==> src/rtl/alu_pipe_if.sv <==
// Command/response bundle between the system controller and alu_pipe.
// The master drives operands and the command; the slave (ALU) returns results.
interface alu_pipe_if #(
  parameter int DATA_WIDTH     = 8,
  parameter int SELECTION_LINE = 4
);
  logic [DATA_WIDTH-1:0]     A;
  logic [DATA_WIDTH-1:0]     B;
  logic [SELECTION_LINE-1:0] ALU_FUN;
  logic                      Enable;
  logic                      In_Ready;
  logic [2*DATA_WIDTH-1:0]   ALU_OUT;
  logic                      OUT_Valid;
  logic                      Carry;
  logic                      Zero;
  logic                      Div_Err;

  modport master (
    output A, B, ALU_FUN, Enable,
    input  In_Ready, ALU_OUT, OUT_Valid, Carry, Zero, Div_Err
  );

  modport slave (
    input  A, B, ALU_FUN, Enable,
    output In_Ready, ALU_OUT, OUT_Valid, Carry, Zero, Div_Err
  );
endinterface

==> src/rtl/alu_pipe.sv <==
// Pipelined ALU: single-cycle ops, full-width multiply, iterative restoring divider.
// state | meaning
// IDLE  | ready; non-divide ops and divide-by-zero complete on the accept edge
// DIV   | one restoring shift/subtract step per edge, DATA_WIDTH steps total
module alu_pipe #(
  parameter int DATA_WIDTH     = 8,
  parameter int SELECTION_LINE = 4
) (
  input logic      CLK,
  input logic      RST,
  alu_pipe_if.slave bus
);
  localparam int W  = DATA_WIDTH;
  localparam int CW = $clog2(DATA_WIDTH + 1);

  typedef enum logic {IDLE, DIV} state_t;
  state_t state, state_nx;

  logic [2*W-1:0] out_q;
  logic           valid_q, carry_q, zero_q, err_q;
  logic [W-1:0]   dvd_q, dvs_q, rem_q;
  logic [CW-1:0]  cnt;

  logic           accept, legal, div_start;
  logic [3:0]     op;
  logic [W:0]     sum, diff;
  logic [2*W-1:0] op_res;
  logic           op_carry, op_err;
  logic [W:0]     rem_sh;
  logic           ge;
  logic [W-1:0]   rem_nx, quo_nx;

  assign accept    = bus.Enable && (state == IDLE);
  assign legal     = (bus.ALU_FUN >> 4) == '0;
  assign op        = bus.ALU_FUN[3:0];
  assign div_start = legal && (op == 4'b0011) && (bus.B != '0);

  // State register
  always_ff @(posedge CLK) begin
    if (!RST) state <= IDLE;
    else      state <= state_nx;
  end

  // Next-state logic
  always_comb begin
    state_nx = state;
    case (state)
      IDLE: if (accept && div_start) state_nx = DIV;
      DIV:  if (cnt == CW'(W - 1))   state_nx = IDLE;
      default: state_nx = IDLE;
    endcase
  end

  // Output logic
  always_comb begin
    bus.In_Ready = (state == IDLE);
  end

  always_comb begin
    sum      = {1'b0, bus.A} + {1'b0, bus.B};
    diff     = {1'b0, bus.A} - {1'b0, bus.B};
    op_res   = '0;
    op_carry = 1'b0;
    op_err   = 1'b0;
    if (!legal) begin
      op_err = 1'b1;
    end else begin
      case (op)
        4'b0000: begin op_res = {{(W-1){1'b0}}, sum}; op_carry = sum[W]; end
        4'b0001: begin op_res = {{W{1'b0}}, diff[W-1:0]}; op_carry = diff[W]; end
        4'b0010: op_res = {{W{1'b0}}, bus.A} * {{W{1'b0}}, bus.B};
        4'b0011: begin op_res = {bus.A, {W{1'b1}}}; op_err = 1'b1; end
        4'b0100: op_res = {{W{1'b0}}, bus.A & bus.B};
        4'b0101: op_res = {{W{1'b0}}, bus.A | bus.B};
        4'b0110: op_res = {{W{1'b0}}, ~(bus.A & bus.B)};
        4'b0111: op_res = {{W{1'b0}}, ~(bus.A | bus.B)};
        4'b1000: op_res = {{W{1'b0}}, bus.A ^ bus.B};
        4'b1001: op_res = {{W{1'b0}}, ~(bus.A ^ bus.B)};
        4'b1010: op_res = {{(2*W-1){1'b0}}, bus.A == bus.B};
        4'b1011: op_res = {{(2*W-1){1'b0}}, bus.A > bus.B};
        4'b1100: op_res = {{(2*W-1){1'b0}}, bus.A < bus.B};
        4'b1101: begin op_res = {{(W-1){1'b0}}, bus.A, 1'b0}; op_carry = bus.A[W-1]; end
        4'b1110: begin op_res = {{(W+1){1'b0}}, bus.A[W-1:1]}; op_carry = bus.A[0]; end
        default: op_err = 1'b1;
      endcase
    end
  end

  // Restoring step: the quotient bit shifts into the dividend register from the bottom
  always_comb begin
    rem_sh = {rem_q, dvd_q[W-1]};
    ge     = rem_sh >= {1'b0, dvs_q};
    rem_nx = ge ? (rem_sh[W-1:0] - dvs_q) : rem_sh[W-1:0];
    quo_nx = {dvd_q[W-2:0], ge};
  end

  always_ff @(posedge CLK) begin
    if (!RST) begin
      out_q   <= '0;
      valid_q <= 1'b0;
      carry_q <= 1'b0;
      zero_q  <= 1'b0;
      err_q   <= 1'b0;
      dvd_q   <= '0;
      dvs_q   <= '0;
      rem_q   <= '0;
      cnt     <= '0;
    end else begin
      valid_q <= 1'b0;
      if (state == IDLE) begin
        if (accept && div_start) begin
          dvd_q <= bus.A;
          dvs_q <= bus.B;
          rem_q <= '0;
          cnt   <= '0;
        end else if (accept) begin
          out_q   <= op_res;
          carry_q <= op_carry;
          err_q   <= op_err;
          zero_q  <= (op_res == '0);
          valid_q <= 1'b1;
        end
      end else begin
        dvd_q <= quo_nx;
        rem_q <= rem_nx;
        cnt   <= cnt + 1'b1;
        if (cnt == CW'(W - 1)) begin
          out_q   <= {rem_nx, quo_nx};
          carry_q <= 1'b0;
          err_q   <= 1'b0;
          zero_q  <= ({rem_nx, quo_nx} == '0);
          valid_q <= 1'b1;
        end
      end
    end
  end

  assign bus.ALU_OUT   = out_q;
  assign bus.OUT_Valid = valid_q;
  assign bus.Carry     = carry_q;
  assign bus.Zero      = zero_q;
  assign bus.Div_Err   = err_q;
endmodule

==> src/flat_wrapper.sv <==
// flat-port wrapper written by rule: the top's interface ports become plain ports
module alu_pipe_flat 
#(
  parameter int DATA_WIDTH     = 8,
  parameter int SELECTION_LINE = 4
)
  (CLK, RST, bus_A, bus_B, bus_ALU_FUN, bus_Enable, bus_In_Ready, bus_ALU_OUT, bus_OUT_Valid, bus_Carry, bus_Zero, bus_Div_Err);
  alu_pipe_if #(.DATA_WIDTH(DATA_WIDTH), .SELECTION_LINE(SELECTION_LINE)) bus_i ();
  input logic CLK;
  input logic RST;
  input wire logic [$bits(bus_i.A)-1:0] bus_A;
  input wire logic [$bits(bus_i.B)-1:0] bus_B;
  input wire logic [$bits(bus_i.ALU_FUN)-1:0] bus_ALU_FUN;
  input wire logic [$bits(bus_i.Enable)-1:0] bus_Enable;
  output wire logic [$bits(bus_i.In_Ready)-1:0] bus_In_Ready;
  output wire logic [$bits(bus_i.ALU_OUT)-1:0] bus_ALU_OUT;
  output wire logic [$bits(bus_i.OUT_Valid)-1:0] bus_OUT_Valid;
  output wire logic [$bits(bus_i.Carry)-1:0] bus_Carry;
  output wire logic [$bits(bus_i.Zero)-1:0] bus_Zero;
  output wire logic [$bits(bus_i.Div_Err)-1:0] bus_Div_Err;
  assign bus_i.A = bus_A;
  assign bus_i.B = bus_B;
  assign bus_i.ALU_FUN = bus_ALU_FUN;
  assign bus_i.Enable = bus_Enable;
  assign bus_In_Ready = bus_i.In_Ready;
  assign bus_ALU_OUT = bus_i.ALU_OUT;
  assign bus_OUT_Valid = bus_i.OUT_Valid;
  assign bus_Carry = bus_i.Carry;
  assign bus_Zero = bus_i.Zero;
  assign bus_Div_Err = bus_i.Div_Err;
  alu_pipe #(.DATA_WIDTH(DATA_WIDTH), .SELECTION_LINE(SELECTION_LINE)) u_core (.CLK(CLK), .RST(RST), .bus(bus_i));
endmodule
==> config.mk <==
export PLATFORM = asap7
export DESIGN_NAME = alu_pipe_flat
export DESIGN_NICKNAME = d
export VERILOG_FILES = /design/src/rtl/alu_pipe_if.sv /design/src/rtl/alu_pipe.sv /design/src/flat_wrapper.sv
export SDC_FILE = /design/constraint.sdc
export NUM_CORES = 1
export LEC_CHECK = 0
export BUFFER_PORTS_ARGS = -buffer_cell BUFx2_ASAP7_75t_R
export CAP_MARGIN = 10
export CORE_ASPECT_RATIO = 1.1
export CORE_MARGIN = 0.5
export CORE_UTILIZATION = 40
export CORNER = BC
export DETAILED_ROUTE_END_ITERATION = 10
export SETUP_SLACK_MARGIN = 2.0
export SLEW_MARGIN = 20
export SYNTH_ARGS = -nofsm -noshare
export SYNTH_HDL_FRONTEND = slang
export SYNTH_SLANG_ARGS = --single-unit
==> constraint.sdc <==
# times in ps, capacitances in fF
create_clock -name CLK -period 550 [get_ports CLK]
set_input_delay 55 -clock CLK [delete_from_list [all_inputs] [get_ports CLK]]
set_output_delay 55 -clock CLK [all_outputs]
set_load 0.5 [all_outputs]
==> out/qor.csv, run 1 <==
stage,metric,value,unit
clocking,root_buffer,BUFx4,
synth,synth_flop_cell,DFFHQNx1,
detailed_routing,wl_per_cell,2.40,um
sta,slew_viol_final,0,
clocking,cts_setup_buffers,0,
detailed_routing,dr.pass1.iters,4,
sta,setup_viol,0,
synth,synthXorXnorAreaFrac,11.2,%
final_layout,fill_cells,1263,
critical_path,critPathMaxStageDelay,40,ps
die,die_w,15.8,um
critical_path,regToRegSetupSlack,151,ps
sta,timing.final.crit_share,91.2,%
critical_path,path_depth,20,
synth,syn_area_per_cell,0.117,um^2
clocking,cts_max_level,2,
sta,hold_slack,41.8,ps
global_routing,grt_max_degree,45,
global_routing,overflow,0,
die,initial_core_util,40.3,%
run_status,status,finished clean,
clocking,hold_buffers,0,
power,p_sw,0.279,mW
final_layout,drive_above_1_share,45.6,%
clocking,cts-buffers-inserted,5,
sta,clock_skew,3.01,ps
sta,min_period,502,ps
sta,worst_pin_slew,130,ps
synth,synth_comb_area_leader,simple AND/OR/NAND/NOR gates,
clocking,cts_tree,built,
critical_path,crit_family,simple AND/OR/NAND/NOR gates,
hold_path,worst_hold_path_type,reg2reg,
sta,hold_viol,0,
sta,slew_headroom,59.3,%
final_layout,multiInputGateArea,71.7,um^2
global_routing,grt_pass1_wl,3580,um
critical_path,arrival,539,ps
clocking,cts.sinks,49,
synth,synth_top_area_share,14.8,%
synth,ys_warn_count,1,
final_layout,diodes,0,
synth,ys_top_cells_by_area,"DFFHQNx1, FAx1, XNOR2x2",
global_routing,track_usage,10.4,%
synth,synth-seq-area-share,14.8,%
placed_design,dp.cells,968,
critical_path,required,587,ps
detailed_routing,post_drt_via_cell_ratio,7.69,
sta,totalNegativeSetupSlack,0,ps
critical_path,worstPathCellList,BUFx2 -> BUFx6f -> AND2x4 -> XNOR2x2 -> XNOR2x2 -> XOR2x2 -> FAx1 -> INVx1 -> FAx1 -> INVx1 -> FAx1 -> XOR2x2 -> XNOR2x2 -> NAND2x1 -> AND5x1 -> AND5x2 -> AND4x1 -> AND5x1 -> AND5x1 -> AO31x2,
power,clkPwrFrac,12.7,%
critical_path,worstReg2RegStart,u_core.state,
clocking,ctsResizeCount,0,
placed_design,place_congestion,0.645,
detailed_routing,vias,7503,
placed_design,dp_hpwl,1850,um
detailed_routing,wl,2350,um
critical_path,reg2reg_to,u_core.bus.Zero,
power,p_seq_share,19.7,%
synth,ys_async_sr_fraction,0,%
power,power_density,7080,mW/mm^2
run,maxCapViolations,0,
critical_path,path_buf_inv,4,
critical_path,cp_slowest_cell,FAx1,
synth,synth_compound_area_share,23.3,%
power,pwr-share-comb,67.6,%
die,ios,44,
power,netSwitchingFraction,38.4,%
final_layout,area_growth,6.63,%
critical_path,path_max_fanout,9,
detailed_routing,drt_iter0_markers,233,
synth,synth_simple_gate_area_share,25.9,%
critical_path,worst-setup-path-type,in2reg,
critical_path,start_kind,primary input,
final_layout,fin_cells,976,
critical_path,crit_start,bus_B[3],
detailed_routing,ant_nets,0,
placed_design,port_buffers,43,
synth,yosysUniqueCellTypes,47,
synth,syn_area,96.4,um^2
synth,synthAdderAreaFrac,13.8,%
die,dieArea,273,um^2
clocking,clk_pin_slew,20,ps
detailed_routing,route.detailed.drc,0,
final_layout,area.sequential,14.3,um^2
clocking,clk_latency,44,ps
synth,synth_cells,825,
sta,rsz0062_at_grt,false,
global_routing,grt_pass1_vias,6568,
power,power,0.727,mW
sta,maxClockFrequency,1990,MHz
synth,synth_fp_nets,890,
clocking,cts_max_path_buffers,2,
power,irDropWorstVdd,2090,uV
critical_path,rr_worst_depth,9,
die,die_h,17.3,um
final_layout,nNetsFinal,920,
critical_path,endpoint_kind,flop,
critical_path,cp-endpoint,u_core.bus.Zero,
power,p_int,0.448,mW
synth,yosysTopAreaCell,DFFHQNx1,
power,leakage,73.6,nW
synth,yosys_register_bits,49,
die,core_area,239,um^2
die,num_rows,60,
cell type report:
| class | count | area share (%) |
|---|---|---|
| clock buffer | 8 | 1.02 |
| inverter | 116 | 5.04 |
| multi-input combinational | 598 | 69.8 |
| sequential | 49 | 13.9 |
| tap | 120 | 3.41 |
| timing repair buffer | 85 | 6.85 |
power groups by stage:
stage / combinational, mW / sequential (mW) / clock [mW]
2_1_floorplan: 0.425 / 0.149 / 0
3_3_place_gp: 0.489 / 0.149 / 0
3_5_place_dp: 0.491 / 0.149 / 0
4_1_cts: 0.491 / 0.143 / 0.0930
5_1_grt: 0.511 / 0.144 / 0.0963
6_report: 0.491 / 0.143 / 0.0923
layer usage:
layer	part of all wire [%]	wire, um	global-route usage (%)	vias up
M1	-	-	-	2776
M2	39	904	24.9	4260
M3	52	1220	22.0	441
M4	8.1	189	1.72	26
M5	1.4	34	1.49	0
M6	0	0	0	0
M7	0	0	0	-
worst min-delay path by stage:
stage                     slack, ps              startpoint                     end  cells past startpoint
after floorplan                  39  u_core.bus.ALU_OUT[13]  u_core.bus.ALU_OUT[13]                      1
after global placement           42  u_core.bus.ALU_OUT[13]  u_core.bus.ALU_OUT[13]                      1
after detailed placement         41  u_core.bus.ALU_OUT[13]  u_core.bus.ALU_OUT[13]                      1
after CTS                        41  u_core.bus.ALU_OUT[13]  u_core.bus.ALU_OUT[13]                      1
after global routing             43  u_core.bus.ALU_OUT[13]  u_core.bus.ALU_OUT[13]                      1
final                            42  u_core.bus.ALU_OUT[13]  u_core.bus.ALU_OUT[13]                      1
cell usage after synthesis, types with 2 or more instances:
master,n
AND2x2,85
AND3x1,33
AND4x1,11
AND4x2,2
AND5x1,9
AO21x1,28
AO221x1,8
AO222x2,2
AO22x1,10
AO31x2,2
AO32x1,7
AOI211x1,15
AOI21x1,7
AOI221x1,2
AOI22x1,9
BUFx2,48
BUFx3,3
BUFx4f,3
BUFx6f,7
DFFHQNx1,49
FAx1,42
INVx1,112
INVx2,3
MAJx2,36
NAND2x1,48
NOR2x1,25
OA211x2,30
OA21x2,41
OA22x2,6
OAI21x1,7
OAI22x1,4
OR2x2,14
OR3x1,18
OR4x1,15
OR5x1,7
XNOR2x2,51
XOR2x2,16
cell families (layout without fill, tap and decap cells):
family / count (synthesis) / after routing
XOR/XNOR: 67 / 67
AND/OR/NAND/NOR: 271 / 271
flip-flops: 49 / 49
adder cells (fa/ha/maj): 78 / 78
AO/OA/AOI/OAI: 182 / 182
buffers and inverters: 178 / 209
placed cells by master (no fill, tap or decap), drive strengths merged, types with 13 or more instances in the layout:
cell and instances:
AND2 86, AND3 33, AND4 13, AO21 28, AOI211 15, BUF 93
DFFHQN 49, FA 42, INV 116, MAJ 36, NAND2 48, NOR2 26
OA21 41, OA211 30, OR2 14, OR3 18, OR4 15, XNOR2 51
XOR2 16
sequential cells by signal (all words and copies together), names as in the netlist:
name                  count
u_core.cnt                4
u_core.bus.Div_Err        1
u_core.bus.Carry          1
u_core.rem_q              8
u_core.dvs_q              8
u_core.state              1
u_core.dvd_q              8
u_core.bus.Zero           1
u_core.bus.OUT_Valid      1
u_core.bus.ALU_OUT       16
metrics by stage:
step                      setup WS [ps]  utilization (%)  cell area, um^2
after floorplan                    2.07                -             97.1
after global placement             4.10             42.6              102
after detailed placement          -2.82             42.6              102
after CTS                          48.9             43.0              103
after global routing               29.3             43.0              103
final                              48.2             43.0              103
No activity file was read; power rests on OpenSTA's default activity.
==> run 2: changes to the inputs <==
--- a/config.mk
+++ b/config.mk
@@ -9,9 +9,10 @@
 export CAP_MARGIN = 10
 export CORE_ASPECT_RATIO = 1.1
 export CORE_MARGIN = 0.5
-export CORE_UTILIZATION = 40
+export CORE_UTILIZATION = 57
 export CORNER = BC
 export DETAILED_ROUTE_END_ITERATION = 10
+export PLACE_DENSITY = 0.8
 export SETUP_SLACK_MARGIN = 2.0
 export SLEW_MARGIN = 20
 export SYNTH_ARGS = -nofsm -noshare
==> run 2 against run 1 <==
Maximum frequency up 0.28%. Clock power grew 24%. Final cell count down 2.6%. Total power up 1.4%. Utilization is 18 points higher. Die area down 28%. Largest cell class unchanged. Setup slack better by 1.4 ps.
==> out/qor.csv, run 2 (synthesis gave the netlist of run 1 again) <==
stage,metric,value,unit,change
detailed_routing,ant_nets,0,,unchanged
detailed_routing,drt_iter0_markers,207,,-11%
hold_path,worst_hold_path_type,reg2reg,,
clocking,cts_max_path_buffers,2,,unchanged
final_layout,multiInputGateArea,71.7,um^2,unchanged
critical_path,path_max_fanout,8,,-1
clocking,clk_latency,44,ps,about the same
sta,setup_viol,0,,unchanged
critical_path,arrival,536,ps,-2 ps
final_layout,nNetsFinal,915,,-0.54%
clocking,ctsResizeCount,0,,unchanged
sta,worst_pin_slew,127,ps,-3.35 ps
run,maxCapViolations,0,,unchanged
final_layout,diodes,0,,unchanged
detailed_routing,highest_layer,M5,,
sta,slew_headroom,60.4,%,+1.0 points
final_layout,mostFrequentLayoutCells,"INVx1, AND2x2, XNOR2x2",,
sta,hold_viol,0,,unchanged
clocking,cts.sinks,49,,unchanged
sta,timing.final.crit_share,91.0,%,-0.25 points
critical_path,worstPathCellList,BUFx2 -> AND2x4 -> AND3x1 -> FAx1 -> XNOR2x2 -> FAx1 -> NOR2x1 -> FAx1 -> INVx1 -> FAx1 -> XOR2x2 -> XNOR2x2 -> NAND2x1 -> AND5x1 -> AND5x2 -> AND4x1 -> AND5x1 -> AND5x1 -> AO31x2,,
power,power,0.737,mW,+1.4%
die,initial_core_util,58.0,%,+18 points
sta,layout_setup_ws,49.6,ps,+1.39 ps
placed_design,post-place-ws,-1.79,ps,+1.03 ps
clocking,clk_pin_slew,20,ps,about the same
clocking,cts_tree,built,,
critical_path,start_kind,primary input,,
final_layout,largest_reg_flops,16,,unchanged
clocking,cts_setup_buffers,0,,unchanged
die,core_area,166,um^2,-30%
global_routing,overflow,0,,unchanged
detailed_routing,post_drt_via_cell_ratio,7.91,,+2.9%
sta,clock_skew,3.26,ps,+0.250 ps
final_layout,fill_cells,892,,-29%
clocking,cts-buffers-inserted,5,,unchanged
clocking,hold_buffers,0,,unchanged
run_status,status,finished clean,,
critical_path,cpMostUsedCell,FAx1,,
detailed_routing,route.detailed.drc,0,,unchanged
detailed_routing,wl_m4,272,um,+44%
die,die_w,13.4,um,-15%
clocking,root_buffer,BUFx4,,
sta,rsz0062_at_grt,false,,
sta,totalNegativeSetupSlack,0,ps,unchanged
global_routing,track_usage,13.6,%,+3.2 points
detailed_routing,vias,7521,,+0.24%
placed_design,place_congestion,0.604,,-6.4%
die,ios,44,,unchanged
global_routing,grt_pass1_wl,3400,um,-5.2%
critical_path,required,586,ps,about the same
placed_design,dp_hpwl,1720,um,-7.0%
die,dieArea,196,um^2,-28%
sta,hold_slack,43.4,ps,+1.63 ps
critical_path,endpoint_kind,flop,,
power,leakage,73.7,nW,about the same
placed_design,port_buffers,43,,unchanged
power,irDropWorstVdd,2350,uV,+12%
final_layout,final_util,61.4,%,+18 points
power,power_density,7230,mW/mm^2,+2.2%
final_layout,drive_above_1_share,45.2,%,-0.32 points
detailed_routing,route.m3.wl,1170,um,-4.1%
final_layout,final_common_cell,INVx1,,
final_layout,area.sequential,14.3,um^2,unchanged
critical_path,worst-setup-path-type,in2reg,,
global_routing,grt_pass1_vias,6729,,+2.5%
critical_path,cp_slowest_cell,FAx1,,
sta,min_period,500,ps,-1.39 ps
detailed_routing,dr.pass1.iters,4,,unchanged
detailed_routing,wl,2170,um,-7.7%
die,num_rows,50,,-17%
clocking,cts_max_level,2,,unchanged
detailed_routing,m2_length,687,um,-24%
die,die_h,14.6,um,-15%
sta,slew_viol_final,0,,unchanged
sta,maxClockFrequency,2000,MHz,+0.28%
global_routing,grt_max_degree,45,,unchanged
critical_path,critPathMaxStageDelay,42,ps,+2 ps
detailed_routing,wl_per_cell,2.28,um,-5.2%
final_layout,area_growth,5.83,%,
run 2: worst max-delay path, delay by kind of cell:
family                   cells  cell delay (ps)
adder cells (fa/ha/maj)      4              130
XOR/XNOR                     3               88
AND/OR/NAND/NOR              9              212
AO/OA/AOI/OAI                1               16
buffers and inverters        2               34
run 2: metrics by stage:
stage	cells	instance area [um^2]
6_report	951	102
5_1_grt	951	102
4_1_cts	951	102
3_5_place_dp	943	101
3_3_place_gp	943	101
2_1_floorplan	825	97.1
run 2: metal layers:
| metal | vias to the layer above | GRT usage, % |
|---|---|---|
| M5 | 0 | 2.13 |
| M2 | 4129 | 30.6 |
| M3 | 585 | 30.5 |
| M4 | 43 | 1.85 |
| M1 | 2764 | - |
| M7 | - | 0 |
| M6 | 0 | 0 |
run 2: cell type report:
cell class | instances | area share, %
Timing Repair Buffer | 80 | 6.36
Clock buffer | 8 | 1.39
Tap cell | 100 | 2.86
Inverter | 116 | 5.08
Sequential cell | 49 | 14.0
Multi-Input combinational cell | 598 | 70.3
run 2: worst paths after layout:
kind,start,end,slack (ps),cells past startpoint
worst max register to register,u_core.dvd_q[7],u_core.bus.ALU_OUT[14],203,13
worst min register to register,u_core.bus.ALU_OUT[13],u_core.bus.ALU_OUT[13],43,1
worst min-delay path,u_core.bus.ALU_OUT[13],u_core.bus.ALU_OUT[13],43,1
worst max-delay path,bus_B[2],u_core.bus.Zero,50,19
run 2: where the power goes:
part / switching [mW] / total (mW) / internal (mW) / leakage, nW
logic: 0.230 / 0.479 / 0.249 / 64.3
registers: 0.00248 / 0.143 / 0.141 / 8.04
clock network: 0.0441 / 0.114 / 0.0704 / 1.29
==> run 3: changes to the inputs <==
--- a/config.mk
+++ b/config.mk
@@ -9,10 +9,9 @@
 export CAP_MARGIN = 10
 export CORE_ASPECT_RATIO = 1.1
 export CORE_MARGIN = 0.5
-export CORE_UTILIZATION = 57
+export CORE_UTILIZATION = 34
 export CORNER = BC
 export DETAILED_ROUTE_END_ITERATION = 10
-export PLACE_DENSITY = 0.8
 export SETUP_SLACK_MARGIN = 2.0
 export SLEW_MARGIN = 20
 export SYNTH_ARGS = -nofsm -noshare
==> run 3 against run 2 <==
Die area grew 62%. Clock power shrank 14%. Register-to-register slack better by 3 ps. Clock skew about the same. Non-clock buffer count is 4 higher. Count of clock-buffer cells in the layout fell by 1. Global-route usage down 4.8 points. Setup slack worse by 6.4 ps. Critical path depth stayed put. Utilization decreased by 25 points. Critical path type unchanged.
==> out/qor.csv, run 3 (synthesis gave the netlist of run 1 again) <==
stage,metric,value,unit,change
clocking,clk_pin_slew,20,ps,about the same
detailed_routing,wl,2310,um,+6.6%
final_layout,diodes,0,,unchanged
detailed_routing,vias,7413,,-1.4%
final_layout,fill_cells,1372,,+54%
clocking,cts_max_level,2,,unchanged
die,dieArea,318,um^2,+62%
power,power_density,7050,mW/mm^2,-2.5%
critical_path,required,587,ps,about the same
clocking,cts.sinks,49,,unchanged
critical_path,reg2reg_to,u_core.bus.ALU_OUT[13],,
power,pwr-share-comb,66.6,%,+1.6 points
detailed_routing,route.detailed.drc,0,,unchanged
sta,slew_viol_final,0,,unchanged
global_routing,track_usage,8.79,%,-4.8 points
placed_design,place_congestion,0.580,,-4.0%
detailed_routing,route.m3.wl,1180,um,+0.86%
critical_path,regToRegSetupSlack,206,ps,+3 ps
detailed_routing,ant_nets,0,,unchanged
sta,maxClockFrequency,1970,MHz,-1.3%
critical_path,start_kind,primary input,,
placed_design,dp_hpwl,1830,um,+6.0%
hold_path,worstHoldStart,u_core.bus.ALU_OUT[13],,
clocking,hold_buffers,0,,unchanged
critical_path,rr_worst_depth,13,,unchanged
final_layout,mostFrequentLayoutCells,"INVx1, AND2x2, XNOR2x2",,
power,irDropWorstVdd,3470,uV,+48%
die,die_w,17.1,um,+27%
sta,worst_pin_slew,136,ps,+9.39 ps
placed_design,dp.cells,977,,+3.6%
power,p_seq_share,19.8,%,+0.3 points
final_layout,final_common_cell,INVx1,,
power,netSwitchingFraction,39.0,%,+1.5 points
hold_path,hold_depth,1,,unchanged
critical_path,endpoint_kind,flop,,
global_routing,grt_pass1_vias,6506,,-3.3%
hold_path,worst_hold_path_type,reg2reg,,
critical_path,path_max_fanout,8,,unchanged
detailed_routing,dr.pass1.iters,4,,unchanged
placed_design,port_buffers,43,,unchanged
sta,totalNegativeSetupSlack,0,ps,unchanged
hold_path,holdPathEnd,u_core.bus.ALU_OUT[13],,
sta,hold_slack,41.5,ps,-1.85 ps
sta,hold_viol,0,,unchanged
die,initial_core_util,34.4,%,-24 points
clocking,root_buffer,BUFx4,,
global_routing,grt_max_degree,45,,unchanged
clocking,ctsResizeCount,0,,unchanged
die,die_h,18.7,um,+27%
critical_path,worstReg2RegStart,u_core.dvd_q[7],,
detailed_routing,wl_per_cell,2.35,um,+3.0%
detailed_routing,m2_length,902,um,+31%
final_layout,final_util,36.7,%,-25 points
power,p_sw,0.283,mW,+2.2%
final_layout,area.sequential,14.3,um^2,unchanged
clocking,cts_tree,built,,
sta,timing.final.crit_share,92.1,%,+1.2 points
clocking,cts-buffers-inserted,5,,unchanged
sta,slew_headroom,57.4,%,-2.9 points
detailed_routing,drt_iter0_markers,234,,+13%
sta,clock_skew,3.23,ps,-0.0283 ps
sta,rsz0062_at_grt,false,,
die,ios,44,,unchanged
global_routing,grt_pass1_wl,3540,um,+4.2%
power,p_int,0.442,mW,-4.0%
die,num_rows,65,,+30%
power,leakage,73.6,nW,about the same
sta,min_period,507,ps,+6.36 ps
die,core_area,281,um^2,+69%
clocking,cts_setup_buffers,0,,unchanged
detailed_routing,post_drt_via_cell_ratio,7.53,,-4.8%
final_layout,nNetsFinal,919,,+0.44%
final_layout,fin_cells,985,,+3.6%
critical_path,worst-setup-path-type,in2reg,,
power,clkPwrFrac,13.6,%,-1.9 points
final_layout,multiInputGateArea,71.7,um^2,unchanged
sta,setup_viol,0,,unchanged
final_layout,drive_above_1_share,45.5,%,+0.26 points
final_layout,largest_reg_flops,16,,unchanged
clocking,clk_latency,45,ps,about the same
global_routing,overflow,0,,unchanged
final_layout,area_growth,6.81,%,
run_status,status,finished clean,,
critical_path,arrival,543,ps,+7 ps
detailed_routing,wl_m4,188,um,-31%
clocking,cts_max_path_buffers,2,,unchanged
run,maxCapViolations,0,,unchanged
-- run 3: through the flow --
stage / cell area, um^2 / power (mW) / setup slack, ps
finish: 103 / 0.725 / 43.2
global route: 103 / 0.748 / 28.8
CTS: 103 / 0.726 / 42.9
detailed placement: 102 / 0.632 / -9.87
global placement: 102 / 0.629 / -3.18
floorplan: 97.1 / 0.573 / 2.07
-- run 3: per-layer routing --
| layer | up-vias | track usage, % | share of wire (%) |
|---|---|---|---|
| M5 | 0 | 1.32 | 1.7 |
| M6 | 0 | 0 | 0 |
| M4 | 45 | 1.10 | 8.1 |
| M1 | 2772 | - | - |
| M7 | - | 0 | 0 |
| M2 | 4192 | 21.5 | 39 |
| M3 | 404 | 18.4 | 51 |
-- run 3: cell type report --
| class | count | area share, % |
|---|---|---|
| multi-input combinational | 598 | 69.7 |
| sequential | 49 | 13.9 |
| timing repair buffer | 84 | 6.64 |
| inverter | 116 | 5.03 |
| tap | 130 | 3.68 |
| clock buffer | 7 | 1.03 |
| clock inverter | 1 | 0.0708 |
-- run 3: power by group through the flow --
stage | clock (mW) | sequential (mW) | combinational [mW]
after floorplan | 0 | 0.149 | 0.425
after detailed placement | 0 | 0.149 | 0.483
after CTS | 0.0993 | 0.144 | 0.483
after global placement | 0 | 0.149 | 0.480
final | 0.0986 | 0.144 | 0.483
after global routing | 0.103 | 0.144 | 0.502
-- run 3: critical path: stages --
cell and delay, ps:
BUFx2 20, AND2x4 17, AND3x1 22, FAx1 43, XNOR2x2 33, FAx1 43, NOR2x1 16, FAx1 25
INVx1 14, FAx1 24, XOR2x2 30, XNOR2x2 25, NAND2x1 8, AND5x1 36, AND5x2 30, AND4x1 22
AND5x1 31, AND5x1 32, AO31x2 16
-- run 3: how the worst max path moves through the flow --
stage | start | end | slack, ps | cells after the start
2_1_floorplan | bus_B[5] | u_core.bus.Zero | 2 | 19
3_3_place_gp | bus_B[2] | u_core.bus.Zero | -3 | 19
3_5_place_dp | bus_B[2] | u_core.bus.Zero | -10 | 19
4_1_cts | bus_B[2] | u_core.bus.Zero | 43 | 19
5_1_grt | bus_B[2] | u_core.bus.Zero | 29 | 19
6_report | bus_B[2] | u_core.bus.Zero | 43 | 19
